File: config.mk
export PLATFORM = asap7
export DESIGN_NAME = wb_stage_pipe
export DESIGN_NICKNAME = d
export VERILOG_FILES = /design/src/rtl/wb_stage_pipe.sv
export SDC_FILE = /design/constraint.sdc
export NUM_CORES = 1
export LEC_CHECK = 0
export ABC_CLOCK_PERIOD_IN_PS = 270
export BUFFER_PORTS_ARGS = -buffer_cell BUFx2_ASAP7_75t_R
export CAP_MARGIN = 25
export CORE_MARGIN = 1
export CORE_UTILIZATION = 53
export CORNER = BC
export CTS_BUF_LIST = BUFx4_ASAP7_75t_R BUFx8_ASAP7_75t_R
export CTS_CLUSTER_SIZE = 12
export DETAILED_ROUTE_END_ITERATION = 7
export PLACE_DENSITY_LB_ADDON = 0.3
export SETUP_SLACK_MARGIN = 2.0
export SLEW_MARGIN = 10
export SYNTH_ARGS = -nofsm -noshare
export SYNTH_HDL_FRONTEND = slang
export SYNTH_SLANG_ARGS = --single-unit
File: constraint.sdc
# times in ps, capacitances in fF
create_clock -name clk -period 270 [get_ports clk]
set_clock_uncertainty 20 [all_clocks]
set_input_delay 13.5 -clock clk [delete_from_list [all_inputs] [get_ports clk]]
set_output_delay 13.5 -clock clk [all_outputs]
set_load 1 [all_outputs]
File: src/rtl/wb_stage_pipe.sv
// wb_stage_pipe: elastic write-back pipeline of DEPTH register stages between
// the last execute stage and the register file. Each stage holds a valid bit
// and a {pc, wb enable, value, destination} payload.
// Optional build macro WB_STAGE_PIPE_FWD_EN compiles in the forwarding lookup
// (youngest held entry writing i_Query_Reg); without it the forwarding ports
// are tied to zero and i_Query_Reg is ignored.
//
// Handshake: an upstream transfer happens on a rising edge where
// i_Valid && o_Ready; a downstream transfer happens on a rising edge where
// o_Valid && i_Ready. o_Ready depends combinationally on i_Ready through the
// ready chain, so a full pipe that is draining still accepts a new entry in
// the same cycle. The payload is held stable while o_Valid && !i_Ready.
module wb_stage_pipe #(
  parameter int DATA_WIDTH = 32,
  parameter int PC_WIDTH   = 32,
  parameter int DEST_WIDTH = 4,
  parameter int DEPTH      = 1
) (
  input  logic                  clk,
  input  logic                  reset,
  input  logic                  i_Valid,
  output logic                  o_Ready,
  input  logic [PC_WIDTH-1:0]   i_Pc,
  input  logic                  i_Sig_Write_Back_Enable,
  input  logic [DATA_WIDTH-1:0] i_Write_Back_Value,
  input  logic [DEST_WIDTH-1:0] i_Destination,
  input  logic                  i_Flush,
  input  logic                  i_Ready,
  output logic                  o_Valid,
  output logic [PC_WIDTH-1:0]   o_Pc,
  output logic                  o_Sig_Write_Back_Enable,
  output logic [DATA_WIDTH-1:0] o_Write_Back_Value,
  output logic [DEST_WIDTH-1:0] o_Destination,
  input  logic [DEST_WIDTH-1:0] i_Query_Reg,
  output logic                  o_Fwd_Hit,
  output logic [DATA_WIDTH-1:0] o_Fwd_Value
);

  // Reject unsupported depths at elaboration time.
  generate
    if (DEPTH < 1 || DEPTH > 4) begin : g_bad_depth
      $error("wb_stage_pipe: DEPTH must be in 1..4");
    end
  endgenerate

  // Held stage state; index 0 is the input stage, DEPTH-1 the output stage.
  logic                  vld_q [DEPTH];
  logic [PC_WIDTH-1:0]   pc_q  [DEPTH];
  logic                  en_q  [DEPTH];
  logic [DATA_WIDTH-1:0] val_q [DEPTH];
  logic [DEST_WIDTH-1:0] dst_q [DEPTH];

  // What each stage would capture if it loads: upstream input or previous stage.
  logic                  src_vld [DEPTH];
  logic [PC_WIDTH-1:0]   src_pc  [DEPTH];
  logic                  src_en  [DEPTH];
  logic [DATA_WIDTH-1:0] src_val [DEPTH];
  logic [DEST_WIDTH-1:0] src_dst [DEPTH];

  // Per-stage load enable from the ready chain.
  logic                  ld [DEPTH];

  // Select the source of every stage: the upstream port or the stage before it.
  always_comb begin
    src_vld[0] = i_Valid;
    src_pc[0]  = i_Pc;
    src_en[0]  = i_Sig_Write_Back_Enable;
    src_val[0] = i_Write_Back_Value;
    src_dst[0] = i_Destination;
    for (int s = 1; s < DEPTH; s++) begin
      src_vld[s] = vld_q[s-1];
      src_pc[s]  = pc_q[s-1];
      src_en[s]  = en_q[s-1];
      src_val[s] = val_q[s-1];
      src_dst[s] = dst_q[s-1];
    end
  end

  // Ready chain: a stage loads when empty or when its entry moves on this cycle;
  // the output stage moves when downstream consumes it.
  always_comb begin
    logic nxt_ld;
    nxt_ld = i_Ready;
    for (int s = DEPTH - 1; s >= 0; s--) begin
      ld[s]  = !vld_q[s] || nxt_ld;
      nxt_ld = ld[s];
    end
  end

  // Stage registers: flush drops every entry (payload left as is), otherwise a
  // loading stage takes its source; payload only changes when a real entry lands.
  always_ff @(posedge clk or negedge reset) begin
    if (!reset) begin
      for (int s = 0; s < DEPTH; s++) begin
        vld_q[s] <= 1'b0;
        pc_q[s]  <= '0;
        en_q[s]  <= 1'b0;
        val_q[s] <= '0;
        dst_q[s] <= '0;
      end
    end else begin
      for (int s = 0; s < DEPTH; s++) begin
        if (i_Flush) begin
          vld_q[s] <= 1'b0;
        end else if (ld[s]) begin
          vld_q[s] <= src_vld[s];
          if (src_vld[s]) begin
            pc_q[s]  <= src_pc[s];
            en_q[s]  <= src_en[s];
            val_q[s] <= src_val[s];
            dst_q[s] <= src_dst[s];
          end
        end
      end
    end
  end

  // Upstream ready: forced high during flush, forced low while reset is held.
  assign o_Ready = reset && (i_Flush || ld[0]);

  // Output stage payload; the write enable is qualified by the valid bit.
  assign o_Valid                 = vld_q[DEPTH-1];
  assign o_Pc                    = pc_q[DEPTH-1];
  assign o_Sig_Write_Back_Enable = en_q[DEPTH-1] && vld_q[DEPTH-1];
  assign o_Write_Back_Value      = val_q[DEPTH-1];
  assign o_Destination           = dst_q[DEPTH-1];

`ifdef WB_STAGE_PIPE_FWD_EN
  // Forwarding lookup: scan oldest to youngest so the youngest match wins.
  always_comb begin
    o_Fwd_Hit   = 1'b0;
    o_Fwd_Value = '0;
    for (int s = DEPTH - 1; s >= 0; s--) begin
      if (vld_q[s] && en_q[s] && (dst_q[s] == i_Query_Reg)) begin
        o_Fwd_Hit   = 1'b1;
        o_Fwd_Value = val_q[s];
      end
    end
  end
`else
  // Forwarding not built: ports tied off, query index deliberately unused.
  logic unused_query;
  assign unused_query = ^i_Query_Reg;
  assign o_Fwd_Hit    = 1'b0;
  assign o_Fwd_Value  = '0;
`endif

endmodule

File: asap7_excerpts/config.mk
# Some lines of asap7/config.mk
# A value set with ?= is a default, which the design's own settings replace.
export DONT_USE_CELLS          = *x1p*_ASAP7* *xp*_ASAP7*
export DONT_USE_CELLS          += SDF* ICG*
export IO_PLACER_H             ?= M4
export IO_PLACER_V             ?= M5
export MIN_ROUTING_LAYER       ?= M2
export MIN_CLK_ROUTING_LAYER   ?= M4
export MAX_ROUTING_LAYER       ?= M7
File: asap7_excerpts/tech.lef
# Some lines of asap7/lef/asap7_tech_1x_201209.lef
LAYER M1
  TYPE ROUTING ;
  DIRECTION VERTICAL ;
  PITCH 0.036 ;
  WIDTH 0.018 ;
END M1
LAYER M2
  TYPE ROUTING ;
  DIRECTION HORIZONTAL ;
  WIDTH 0.018 ;
  PITCH 0.045 0.036 ;
END M2
LAYER M3
  TYPE ROUTING ;
  DIRECTION VERTICAL ;
  PITCH 0.036 ;
  WIDTH 0.018 ;
END M3
LAYER M4
  TYPE ROUTING ;
  DIRECTION HORIZONTAL ;
  PITCH 0.048 ;
  WIDTH 0.024 ;
END M4
LAYER M5
  TYPE ROUTING ;
  DIRECTION VERTICAL ;
  PITCH 0.048 ;
  WIDTH 0.024 ;
END M5
LAYER M6
  TYPE ROUTING ;
  DIRECTION HORIZONTAL ;
  PITCH 0.064 ;
  WIDTH 0.032 ;
END M6
LAYER M7
  TYPE ROUTING ;
  DIRECTION VERTICAL ;
  PITCH 0.064 ;
  WIDTH 0.032 ;
  TYPE ROUTING ;
  DIRECTION VERTICAL ;
END M7
# Some lines of asap7/lef/asap7sc7p5t_28_R_1x_220121a.lef
SITE asap7sc7p5t
  CLASS CORE ;
  SIZE 0.054 BY 0.270 ;
END asap7sc7p5t
File: asap7_excerpts/setRC.tcl
# Some lines of asap7/setRC.tcl
# Resistance in kohm and capacitance in fF, per um of wire. Final timing uses extracted values instead.
set_layer_rc -layer M2 -resistance 4.62311E-02 -capacitance 1.84542E-01
set_layer_rc -layer M3 -resistance 3.63251E-02 -capacitance 1.53955E-01
set_layer_rc -layer M4 -resistance 2.03083E-02 -capacitance 1.89434E-01
set_layer_rc -layer M5 -resistance 1.93005E-02 -capacitance 1.71593E-01
set_layer_rc -layer M6 -resistance 1.18619E-02 -capacitance 1.76146E-01
set_layer_rc -layer M7 -resistance 1.25311E-02 -capacitance 1.47030E-01
set_wire_rc -signal -resistance 3.23151E-02 -capacitance 1.73323E-01
set_wire_rc -clock -resistance 5.13971E-02 -capacitance 1.44549E-01
File: asap7_excerpts/cells.lib
/* Excerpt of the cell library that the flow read, with its values unchanged. It holds, for a
   selection of cell families, the type with the most instances after synthesis (run 1). It also
   covers part of the worst setup path after synthesis (run 1). Delay tables are given for some arcs
   of that path. The other tables are samples, cut to their first index points. Units and nominal
   conditions, the same in each file, are given once. Other cells, attributes and tables are
   omitted. */
/* asap7/lib/NLDM/asap7sc7p5t_AO_RVT_FF_nldm_211120.lib.gz */
library (asap7sc7p5t_AO_RVT_FF_nldm_211120) {
  delay_model : table_lookup;
  capacitive_load_unit (1,ff);
  leakage_power_unit : "1pW";
  time_unit : "1ps";
  voltage_unit : "1V";
  nom_temperature : 0;
  nom_voltage : 0.77;
  operating_conditions (PVT_0P77V_0C) {
    process : 1;
    temperature : 0;
    voltage : 0.77;
  }
  lu_table_template (delay_template_7x7_x1) {
    variable_1 : input_net_transition;
    variable_2 : total_output_net_capacitance;
  }
  cell (AO21x2_ASAP7_75t_R) {
    area : 0.10206;
    pin (Y) {
      direction : output;
      function : "(A1 * A2) + (B)";
      max_capacitance : 92.16;
      timing () {
        related_pin : "A2";
        timing_sense : positive_unate;
        timing_type : combinational;
        cell_rise (delay_template_7x7_x1) {
          index_1 ("5, 10, 20, 40, 80, 160, 320");
          index_2 ("1.44, 2.88, 5.76, 11.52, 23.04, 46.08, 92.16");
          values ( \
            "15.0702, 17.6039, 21.9583, 29.8937, 45.2308, 75.6512, 136.405", \
            "16.5757, 19.0694, 23.4483, 31.4018, 46.6684, 77.0979, 137.851", \
            "19.1779, 21.6981, 26.057, 33.9967, 49.3432, 79.7698, 140.532", \
            "22.9414, 25.502, 29.9545, 37.9342, 53.3079, 83.7399, 144.506", \
            "27.7747, 30.4032, 34.8592, 42.9282, 58.3882, 88.8906, 149.673", \
            "33.9105, 36.7729, 41.346, 49.4267, 64.6809, 95.2484, 156.081", \
            "41.2104, 44.4412, 49.3897, 57.6921, 73.0892, 103.37, 164.332" \
          );
        }
      }
    }
    pin (A1) {
      direction : input;
      capacitance : 0.619635;
    }
    pin (A2) {
      direction : input;
      capacitance : 0.635558;
    }
    pin (B) {
      direction : input;
      capacitance : 0.635811;
    }
  }
}
/* asap7/lib/NLDM/asap7sc7p5t_INVBUF_RVT_FF_nldm_220122.lib.gz */
library (asap7sc7p5t_INVBUF_RVT_FF_nldm_211120) {
  lu_table_template (delay_template_7x7_x1) {
    variable_1 : input_net_transition;
    variable_2 : total_output_net_capacitance;
  }
  cell (BUFx6f_ASAP7_75t_R) {
    area : 0.1458;
    pin (Y) {
      direction : output;
      function : "A";
      max_capacitance : 184.32;
      timing () {
        related_pin : "A";
        timing_sense : positive_unate;
        timing_type : combinational;
        cell_rise (delay_template_7x7_x1) {
          index_1 ("5, 10, 20, 40, 80, 160, 320");
          index_2 ("2.88, 5.76, 11.52, 23.04, 46.08, 92.16, 184.32");
          values ( \
            "11.1796, 12.8783, 15.8158, 21.211, 31.6714, 52.4367, 93.878", \
            "12.7552, 14.4453, 17.3573, 22.7503, 33.1754, 54.0266, 95.4381", \
            "15.2904, 17.0001, 19.9247, 25.3504, 35.7968, 56.5456, 97.9057", \
            "18.7636, 20.5212, 23.5191, 28.9429, 39.4394, 60.216, 101.649", \
            "23.2679, 25.1298, 28.2278, 33.6601, 44.03, 64.9119, 106.453", \
            "28.7549, 30.8306, 34.1025, 39.6278, 50.11, 70.8639, 112.367", \
            "34.8474, 37.2272, 40.9109, 46.8083, 57.3144, 77.7961, 119.399" \
          );
        }
      }
    }
    pin (A) {
      direction : input;
      capacitance : 1.33316;
    }
  }
  cell (INVx1_ASAP7_75t_R) {
    area : 0.04374;
    leakage_power () {
      value : 32.6162;
    }
    pin (Y) {
      direction : output;
      function : "!A";
      max_capacitance : 46.08;
    }
    pin (A) {
      direction : input;
      capacitance : 0.683716;
    }
  }
}
/* asap7/lib/NLDM/asap7sc7p5t_SIMPLE_RVT_FF_nldm_211120.lib.gz */
library (asap7sc7p5t_SIMPLE_RVT_FF_nldm_250407) {
  lu_table_template (delay_template_7x7) {
    variable_1 : input_net_transition;
    variable_2 : total_output_net_capacitance;
  }
  power_lut_template (power_template_7x7) {
    variable_1 : input_transition_time;
    variable_2 : total_output_net_capacitance;
  }
  cell (AND4x1_ASAP7_75t_R) {
    area : 0.10206;
    cell_leakage_power : 60.849;
    leakage_power () {
      value : 60.849;
    }
    pin (Y) {
      direction : output;
      function : "(A * B * C * D)";
      max_capacitance : 46.08;
      internal_power () {
        related_pin : "D";
        rise_power (power_template_7x7) {
          index_1 ("5, 10");
          index_2 ("0.72, 1.44, 2.88");
          values ( \
            "0.358386, 0.365175, 0.376376", \
            "0.349175, 0.355834, 0.366583" \
          );
        }
      }
    }
    pin (A) {
      direction : input;
      capacitance : 0.65759;
    }
    pin (B) {
      direction : input;
      capacitance : 0.613859;
    }
    pin (C) {
      direction : input;
      capacitance : 0.612111;
    }
    pin (D) {
      direction : input;
      capacitance : 0.630056;
    }
  }
  cell (NAND3x2_ASAP7_75t_R) {
    area : 0.2916;
    pin (Y) {
      direction : output;
      function : "(!A) + (!B) + (!C)";
      max_capacitance : 92.16;
      timing () {
        related_pin : "C";
        timing_sense : negative_unate;
        timing_type : combinational;
        cell_rise (delay_template_7x7) {
          index_1 ("5, 10, 20, 40, 80, 160, 320");
          index_2 ("1.44, 2.88, 5.76, 11.52, 23.04, 46.08, 92.16");
          values ( \
            "11.0168, 13.1208, 17.181, 25.0695, 40.6003, 71.4848, 133.091", \
            "12.6401, 14.7646, 18.8369, 26.7509, 42.2988, 73.1862, 134.822", \
            "16.028, 18.1761, 22.2731, 30.2018, 45.773, 76.6707, 138.349", \
            "21.4927, 24.2158, 28.9988, 37.2159, 52.8142, 83.7323, 145.382", \
            "29.5332, 33.115, 39.2086, 49.7299, 66.9229, 97.8938, 159.523", \
            "42.0154, 46.4477, 54.2482, 68.0439, 90.321, 126.134, 188.074", \
            "61.843, 67.5094, 77.646, 95.2801, 124.27, 171.071, 243.966" \
          );
        }
      }
    }
    pin (A) {
      direction : input;
      capacitance : 2.8911;
    }
    pin (B) {
      direction : input;
      capacitance : 2.82094;
    }
    pin (C) {
      direction : input;
      capacitance : 2.6173;
    }
  }
}
/* asap7/lib/NLDM/asap7sc7p5t_SEQ_RVT_FF_nldm_220123.lib */
library (asap7sc7p5t_SEQ_RVT_FF_nldm_220123) {
  power_lut_template (passive_power_template_7x1) {
    variable_1 : input_transition_time;
  }
  cell (DFFASRHQNx1_ASAP7_75t_R) {
    area : 0.37908;
    leakage_power () {
      value : 190.671;
    }
    pin (QN) {
      direction : output;
      function : "IQN";
      max_capacitance : 46.08;
    }
    pin (CLK) {
      direction : input;
      capacitance : 0.503152;
      internal_power () {
        when : "(!D * !RESETN * !SETN * !QN)";
        rise_power (passive_power_template_7x1) {
          index_1 ("5, 10, 20");
          values ( \
            "0.3345, 0.32966, 0.324972" \
          );
        }
      }
    }
    pin (D) {
      direction : input;
      capacitance : 0.623429;
    }
    pin (RESETN) {
      direction : input;
      capacitance : 0.802909;
    }
    pin (SETN) {
      direction : input;
      capacitance : 1.16446;
    }
    ff (IQN,IQNN) {
      clear : "!SETN";
      clocked_on : "CLK";
      next_state : "!D";
      preset : "!RESETN";
    }
  }
}
# Cells and area after synthesis (run 1), for the excerpt's cell types
# synth_cell_usage
cell	n	area_um2
INVx1	71	3.106
DFFASRHQNx1	70	26.536
AND4x1	69	7.042
AO21x2	10	1.021
BUFx6f	3	0.437
NAND3x2	1	0.292
types not in the excerpt (9)	126	10.089
all cells	350	48.522

# Worst setup path after synthesis (run 1), arc by arc
# OpenSTA, ideal clock, no wires.
# synth_launch
kind	flip-flop to flip-flop
launch_clock_arrival_ps	0.0
# synth_arcs
cell	pins	edges	input_transition_ps	fanout	output_load_fF	arc_delay_ps
DFFASRHQNx1	CLK -> QN	rise -> fall	0.0	3	2.36	42.9
OR2x2	A -> Y	fall -> fall	24.0	1	1.33	20.5
BUFx6f	A -> Y	fall -> fall	8.0	9	7.17	15.0
NAND3x2	C -> Y	fall -> rise	9.5	6	4.22	16.5
BUFx6f	A -> Y	rise -> rise	23.1	10	7.04	18.2
BUFx6f	A -> Y	rise -> rise	10.8	10	6.35	15.0
AO21x2	A2 -> Y	rise -> rise	9.8	1	0.62	15.1
# synth_capture
arrival_time_ps	143.2
t_required_ps	235.4
path_slack_ps	92.2

==> flow_summary.yaml, run 1 <==
sta:
  finalSetupViolCount: 0
  timing_hold_violations_final: 0
  fin_crit_sh: 0.944
  slew_headroom: 0.509
  finalCriticalPeriod_ps: 255
  rsz0062_at_grt: "false"
  fmax_ghz: 3.92
  worstMarginPinSlew_ps: 157
  tns_ps: 0
  timing.hold.ws_ps: 2.33
  drv_slew: 0
synthesis:
  netlist.area_leader.share: 0.547
  ys_top_cells_by_area: "DFFASRHQNx1, AND4x1, AO21x1"
  synth_largest_area_cell: "DFFASRHQNx1"
  netlist_instances: 350
  syn_area_per_cell_sq_um: 0.139
  synth_seq_cells: 70
  ys_warn_count: 1
  synthDistinctLibCells: 15
  yosysSeqAreaShare: 0.547
  syn_area_sq_um: 48.5
placed_design:
  gp_congestion: 0.540
  hpwl_um: 802
  place_area_sq_um: 61.3
  io_buffers: 144
clock_network:
  cts_tree: "done"
  clkLatencyLatePin_ps: 46
  cts.clk_slew.worst_paths_ps: 18
  cts_buffers: 9
  root_buffer: "BUFx4"
  h-tree-depth: 3
  clk_path_buf_depth: 2
  cts_sinks: 70
detailed_routing:
  viasPerCell: 6.02
  first_iter_violations: 144
  ant_nets: 0
  vias: 5207
  dr.pass1.iters: 4
  drc: 0
  wl_per_cell_um: 1.88
  totalWireLength_mm: 1.62
run_status:
  status: "finished, final reports clean"
finish:
  antennaDiodeCount: 0
  nets: 868
  drive_gt1_frac: 0.530
  final_cell_mix: "BUFx2, INVx1, DFFASRHQNx1, TIEHIx1, AND4x1"
  final_common_cell: "BUFx2"
  stdcell_area_sq_um: 80.6
  area_growth_pct: 66.1
setup_path:
  crit_path_end_kind: "output port"
  cp_max_fo: 71
  start_kind: "flip-flop"
  required_ps: 237
  worstPathArrival_ps: 221
  r2r_cells: 6
  crit_type: "flip-flop to output port"
floorplanning:
  die_x_um: 11.6
  fp.dieArea_sq_um: 134
  initial_core_util: 0.540
  die_h_um: 11.6
  core_sq_um: 89.8
  rows: 35
  pin_count: 182
min_path:
  hp-class: "primary input to asynchronous set/reset pin"
pwr:
  p_per_area_nw_per_um2: 13000
  p_sw_frac: 0.315
  power.share.clock: 0.264
  intPower_uw: 718
  seqPwrFrac: 0.388
  combinationalPowerShare: 0.349
  switchingPower_uw: 330
  p_total_uw: 1050
  p_leak_uw: 0.0376
  ir_drop_mv: 4.61
global_routing:
  grt_use_total: 0.121
  first_global_vias: 4443
  grt_overflow: 0
  grt_max_degree: 72
  grt_pass1_wl_mm: 2.09
job:
  maxCapViolCount: 0
## repair_timing
item | CTS | global route
endpoints found under the hold margin | 102 | 35
gates resized for setup | 0 | 2
hold buffers | 129 | 112
setup buffers | 0 | 0
endpoints found under the setup margin | 0 | 1
## flip-flops by register name (all words and copies together), names as in the netlist
register,cells
o_Pc,32
o_Write_Back_Value,32
o_Valid,1
o_Destination,4
en_q,1
## worst max-delay path: stages (launching register included)
cell and delay [ps]:
DFFASRHQNx1 49, OR2x2 25, BUFx4f 43, OA21x2 33, BUFx2 14
## power groups by stage
| stage | combinational [uW] | clock [uW] | sequential (uW) |
|---|---|---|---|
| finish | 365 | 276 | 406 |
| global route | 380 | 286 | 408 |
| CTS | 314 | 272 | 405 |
| detailed placement | 265 | 0 | 413 |
| global placement | 263 | 0 | 412 |
| floorplan | 168 | 0 | 410 |
## worst paths after layout
check	start	end	slack, ps
setup / recovery	o_Valid$_DFFE_PN0P_	o_Ready	15
hold / removal	reset	o_Pc[28]$_DFFE_PN0P_	2
setup reg to reg	o_Valid$_DFFE_PN0P_	o_Write_Back_Value[3]$_DFFE_PN0P_	34
hold reg to reg	o_Pc[2]$_DFFE_PN0P_	o_Pc[2]$_DFFE_PN0P_	28
max in group asynchronous	reset	o_Write_Back_Value[25]$_DFFE_PN0P_	182
min in group clk	i_Pc[10]	o_Pc[10]$_DFFE_PN0P_	3
## kinds of logic after synthesis
kind of cell    share of synthesized area
buf+inv                             0.165
simple gates                        0.155
compound gates                      0.132
flops                               0.547
other cells                       0.00180
## cell usage after synthesis
cell,instances
TIELOx1,1
INVx1,71
AO21x2,10
AND4x1,69
OR2x2,1
AOI21x1,1
BUFx2,60
TIEHIx1,1
NAND3x2,1
AO21x1,59
NOR2x1,1
DFFASRHQNx1,70
OA21x2,1
INVx3,1
BUFx6f,3
## routing by layer
layer  GRT usage  part of all wire  wire length, um
M2         0.238              0.27              430
M3         0.254              0.54              871
M4        0.0392              0.12              193
M5        0.0643             0.078              126
M6             0                 0                0
M7             0                 0                0
## through the flow
| step | utilization | instances | setup WS, ps |
|---|---|---|---|
| 6_report | 0.897 | 865 | 15.1 |
| 5_1_grt | 0.897 | 865 | 11.7 |
| 4_1_cts | 0.806 | 753 | 10.2 |
| 3_5_place_dp | 0.683 | 608 | 60.1 |
| 3_3_place_gp | 0.683 | 608 | 62.3 |
| 2_1_floorplan | - | 451 | 92.2 |
## cell type report
| type | instances | area (sq um) |
|---|---|---|
| tie | 103 | 4.51 |
| timing repair buffer | 391 | 28.7 |
| multi-input combinational | 143 | 13.9 |
| sequential | 70 | 26.5 |
| clock buffer | 13 | 1.47 |
| fill | 325 | 9.21 |
| clock inverter | 3 | 0.219 |
| inverter | 72 | 3.18 |
| tap | 70 | 2.04 |
Note: power is estimated with default switching activity, not from simulation.
==> run 2, diff against run 1 <==
--- a/config.mk
+++ b/config.mk
@@ -6,7 +6,7 @@
 export NUM_CORES = 1
 export LEC_CHECK = 0
 export ABC_CLOCK_PERIOD_IN_PS = 270
-export BUFFER_PORTS_ARGS = -buffer_cell BUFx2_ASAP7_75t_R
+export BUFFER_PORTS_ARGS = -buffer_cell BUFx4_ASAP7_75t_R
 export CAP_MARGIN = 25
 export CORE_MARGIN = 1
 export CORE_UTILIZATION = 53
==> run 2 against run 1 <==
Final area rose by 2.4%. Non-clock buffer count shrank 30. Sequential share of layout area fell by 0.77 points. Die area unchanged. Global-route usage increased by 0.51 points. Combinational power increased by 8.5%.
==> flow_summary.yaml, run 2 (synthesized netlist as in run 1, its figures left out) <==
setup_path:
  r2r_cells: 5
  crit_type: "flip-flop to output port"
  rr_endpoint: "o_Write_Back_Value[27]$_DFFE_PN0P_"
  cp_max_fo: 71
  worstPathArrival_ps: 223
  r2r-start: "o_Valid$_DFFE_PN0P_"
  rrSetupSlack_ps: 44
  crit_path_end_kind: "output port"
  required_ps: 237
  start_kind: "flip-flop"
min_path:
  hp-class: "primary input to flip-flop"
  holdPathEnd: "o_Write_Back_Value[1]$_DFFE_PN0P_"
  min_path_cells: 5
  min-delay-start: "i_Write_Back_Value[1]"
sta:
  timing_hold_violations_final: 0
  fin_crit_sh: 0.949
  drv_slew: 0
  slew_headroom: 0.608
  finalSetupViolCount: 0
  rsz0062_at_grt: "false"
  worstMarginPinSlew_ps: 125
  tns_ps: 0
  fmax_ghz: 3.90
  finalCriticalPeriod_ps: 256
clock_network:
  cts.clk_slew.worst_paths_ps: 16
  h-tree-depth: 3
  cts_buffers: 9
  clkLatencyLatePin_ps: 45
  cts_sinks: 70
  root_buffer: "BUFx4"
  cts_tree: "done"
  clk_path_buf_depth: 2
  post-cts-setup-buffers: 0
global_routing:
  use_m3: 0.271
  grt.m2_usage: 0.238
  use_m4: 0.0473
  grt_max_degree: 72
  first_global_vias: 4606
  grt_use_total: 0.126
  grt_pass1_wl_mm: 2.18
  grt_overflow: 0
  grt_busiest_layer: "M3"
placed_design:
  gp_congestion: 0.530
  hpwl_um: 816
  io_buffers: 144
detailed_routing:
  ant_nets: 0
  first_iter_violations: 194
  wl_per_cell_um: 2.04
  dr.pass1.iters: 4
  vias: 5221
  viasPerCell: 6.27
  totalWireLength_mm: 1.70
  drc: 0
finish:
  final_cell_mix: "BUFx2, BUFx4, INVx1, DFFASRHQNx1, TIEHIx1"
  fillers: 270
  nets: 838
  multi_input_area_sq_um: 13.9
  seq_area_sq_um: 26.5
  antennaDiodeCount: 0
  final_common_cell: "BUFx2"
  area_growth_pct: 70.1
  drive_gt1_frac: 0.510
floorplanning:
  core_sq_um: 89.8
  die_h_um: 11.6
  rows: 35
  initial_core_util: 0.540
  fp.dieArea_sq_um: 134
  die_x_um: 11.6
  pin_count: 182
pwr:
  ir_drop_mv: 4.65
  p_per_area_nw_per_um2: 13000
  p_total_uw: 1070
  p_leak_uw: 0.0406
job:
  maxCapViolCount: 0
run_status:
  status: "finished, final reports clean"
-- run 2: cell count changes in the layout (fill, tap and decap cells not counted) --
cell   previous run  this run
INVx4             1         0
BUFx8             2         3
INVx3             2         1
BUFx4            11       154
BUFx2           385       211
-- run 2: repair_timing --
item                                   CTS  global route
endpoints found under the hold margin  105            32
gates resized for setup                  0             2
setup endpoints to repair                0             1
hold buffers                           126            85
-- run 2: cell type report --
| type | count | area share |
|---|---|---|
| well taps | 70 | 0.0247 |
| clock buffers | 13 | 0.0187 |
| multi-input cells | 143 | 0.169 |
| tie cells | 103 | 0.0546 |
| repair buffers | 361 | 0.373 |
| clock inverters | 1 | 0.000707 |
| inverters | 72 | 0.0385 |
| flip-flops and latches | 70 | 0.322 |
-- run 2: layer usage --
layer | wire length, um | vias up
M2 | 428 | 2649
M7 | 0 | -
M5 | 134 | 0
M3 | 914 | 589
M6 | 0 | 0
M1 | - | 1840
M4 | 222 | 143
-- run 2: power breakdown --
part           switching (uW)  internal [uW]  leakage, uW
Clock                     131            139      0.00125
Sequential               20.7            386      0.00799
Combinational             165            231       0.0314
Total                     316            756       0.0406
-- run 2: stage by stage --
stage	hold WS [ps]	area, sq um	util	setup WS [ps]	cells
floorplan	-23.4	52.9	-	92.2	451
global placement	5.16	65.5	0.729	58.2	608
detailed placement	5.04	65.5	0.729	56.6	608
CTS	-24.7	76.3	0.850	6.34	748
global route	-0.472	82.5	0.919	14.1	833
finish	0.910	82.5	0.919	13.7	833
-- run 2: worst max-delay path by stage --
stage,from,end,slack [ps]
6_report,o_Valid$_DFFE_PN0P_,o_Ready,14
3_5_place_dp,o_Valid$_DFFE_PN0P_,o_Ready,57
5_1_grt,o_Valid$_DFFE_PN0P_,o_Ready,14
3_3_place_gp,o_Valid$_DFFE_PN0P_,o_Ready,58
4_1_cts,o_Valid$_DFFE_PN0P_,o_Ready,6
2_1_floorplan,o_Valid$_DFFE_PN0P_,o_Pc[11]$_DFFE_PN0P_,92
-- run 2: critical path, cell delays in order, from the launching register on --
cell and delay, ps:
DFFASRHQNx1 49, OR2x2 25, BUFx4f 38, OA21x2 34, BUFx4 19
==> run 3, diff against run 2 <==
--- a/config.mk
+++ b/config.mk
@@ -14,7 +14,7 @@
 export CTS_BUF_LIST = BUFx4_ASAP7_75t_R BUFx8_ASAP7_75t_R
 export CTS_CLUSTER_SIZE = 12
 export DETAILED_ROUTE_END_ITERATION = 7
-export PLACE_DENSITY_LB_ADDON = 0.3
+export PLACE_DENSITY = 0.85
 export SETUP_SLACK_MARGIN = 2.0
 export SLEW_MARGIN = 10
 export SYNTH_ARGS = -nofsm -noshare
==> run 3 against run 2 <==
Register-to-register slack improved by 12 ps. Hold slack got worse by 0.54 ps. Combinational power rose by 1%. Wire length rose by 6.2%. Final area rose by 0.55%. Sequential power barely moved. Critical path type unchanged. Largest cell class unchanged. Highest routed layer unchanged.
==> flow_summary.yaml, run 3 (synthesized netlist as in run 1, its figures left out) <==
finish:
  final_cell_mix: "BUFx2, BUFx4, INVx1, DFFASRHQNx1, TIEHIx1"
  nets: 841
  multi_input_area_sq_um: 13.9
  antennaDiodeCount: 0
  drive_gt1_frac: 0.513
  fillers: 266
  seq_area_sq_um: 26.5
  area_growth_pct: 71.0
  final_common_cell: "BUFx2"
clock_network:
  cts-resized-gates: 0
  root_buffer: "BUFx4"
  clkLatencyLatePin_ps: 46
  cts_sinks: 70
  ctsHoldBuffers: 126
  h-tree-depth: 3
  clk_path_buf_depth: 2
  cts_buffers: 9
  cts.clk_slew.worst_paths_ps: 20
  post-cts-setup-buffers: 0
  cts_tree: "done"
min_path:
  min_path_cells: 5
  hp-class: "primary input to flip-flop"
detailed_routing:
  totalWireLength_mm: 1.81
  ant_nets: 0
  viasPerCell: 6.38
  first_iter_violations: 118
  vias: 5346
  drc: 0
  dr.pass1.iters: 3
  wl_per_cell_um: 2.15
sta:
  tns_ps: 0
  drv_slew: 0
  slew_headroom: 0.561
  rsz0062_at_grt: "false"
  setup_ws_ps: 28.9
  finalSetupViolCount: 0
  fmax_ghz: 4.15
  finalCriticalPeriod_ps: 241
  worstMarginPinSlew_ps: 140
  fin_crit_sh: 0.893
  timing_hold_violations_final: 0
setup_path:
  crit_path_end_kind: "output port"
  cp_max_fo: 71
  crit_type: "flip-flop to output port"
  start_kind: "flip-flop"
  r2r_cells: 5
  worstPathArrival_ps: 208
  required_ps: 237
pwr:
  p_per_area_nw_per_um2: 13000
  ir_drop_mv: 4.30
  p_total_uw: 1080
  p_leak_uw: 0.0410
placed_design:
  hpwl_um: 807
  pre_cts_ws_ps: 75.2
  io_buffers: 144
  gp_congestion: 0.531
job:
  maxCapViolCount: 0
global_routing:
  grt_pass1_wl_mm: 2.19
  first_global_vias: 4451
  grt_overflow: 0
  grt_use_total: 0.128
  grt_max_degree: 72
floorplanning:
  fp.dieArea_sq_um: 134
  initial_core_util: 0.540
  rows: 35
  core_sq_um: 89.8
  die_x_um: 11.6
  die_h_um: 11.6
  pin_count: 182
run_status:
  status: "finished, final reports clean"
## run 3: final timing paths
| check | start | to | slack [ps] |
|---|---|---|---|
| setup / recovery | o_Valid$_DFFE_PN0P_ | o_Ready | 29 |
| hold / removal | i_Pc[18] | o_Pc[18]$_DFFE_PN0P_ | 0.4 |
| setup reg to reg | o_Valid$_DFFE_PN0P_ | o_Pc[5]$_DFFE_PN0P_ | 56 |
| hold reg to reg | o_Write_Back_Value[9]$_DFFE_PN0P_ | o_Write_Back_Value[9]$_DFFE_PN0P_ | 29 |
| max in group asynchronous | reset | o_Pc[24]$_DFFE_PN0P_ | 163 |
| min in group asynchronous | reset | o_Destination[3]$_DFFE_PN0P_ | 10 |
## run 3: metrics by stage
stage          utilization  area [sq um]  instances  hold slack, ps
5_1_grt              0.924          83.0        838           0.909
6_report             0.924          83.0        838           0.368
3_5_place_dp         0.729          65.5        608            7.53
2_1_floorplan            -          52.9        451           -23.4
4_1_cts              0.850          76.3        750           -25.1
3_3_place_gp         0.729          65.5        608            7.21
## run 3: per-layer routing
metal / vias up / wire length, um / global-route usage
M6: 0 / 0 / 0
M2: 2690 / 477 / 0.250
M7: - / 0 / 0
M4: 130 / 276 / 0.0603
M3: 678 / 948 / 0.268
M1: 1848 / - / -
M5: 0 / 102 / 0.0486
## run 3: area by class of cell
class                   instances  area share
tie cells                     103      0.0543
clock buffers                  12      0.0165
clock inverters                 4     0.00299
flip-flops and latches         70       0.320
inverters                      72      0.0383
multi-input cells             143       0.168
repair buffers                364       0.376
well taps                      70      0.0246
## run 3: worst max-delay path, cell delays in order (launching register included)
cell	delay, ps
DFFASRHQNx1	51
OR2x2	26
BUFx6f	32
OA21x2	28
BUFx4	18
## run 3: report_power, final
part / total (uW) / switching (uW) / internal, uW
registers: 408 / 22.3 / 386
logic: 401 / 168 / 233
clock network: 268 / 142 / 127
total: 1080 / 332 / 745
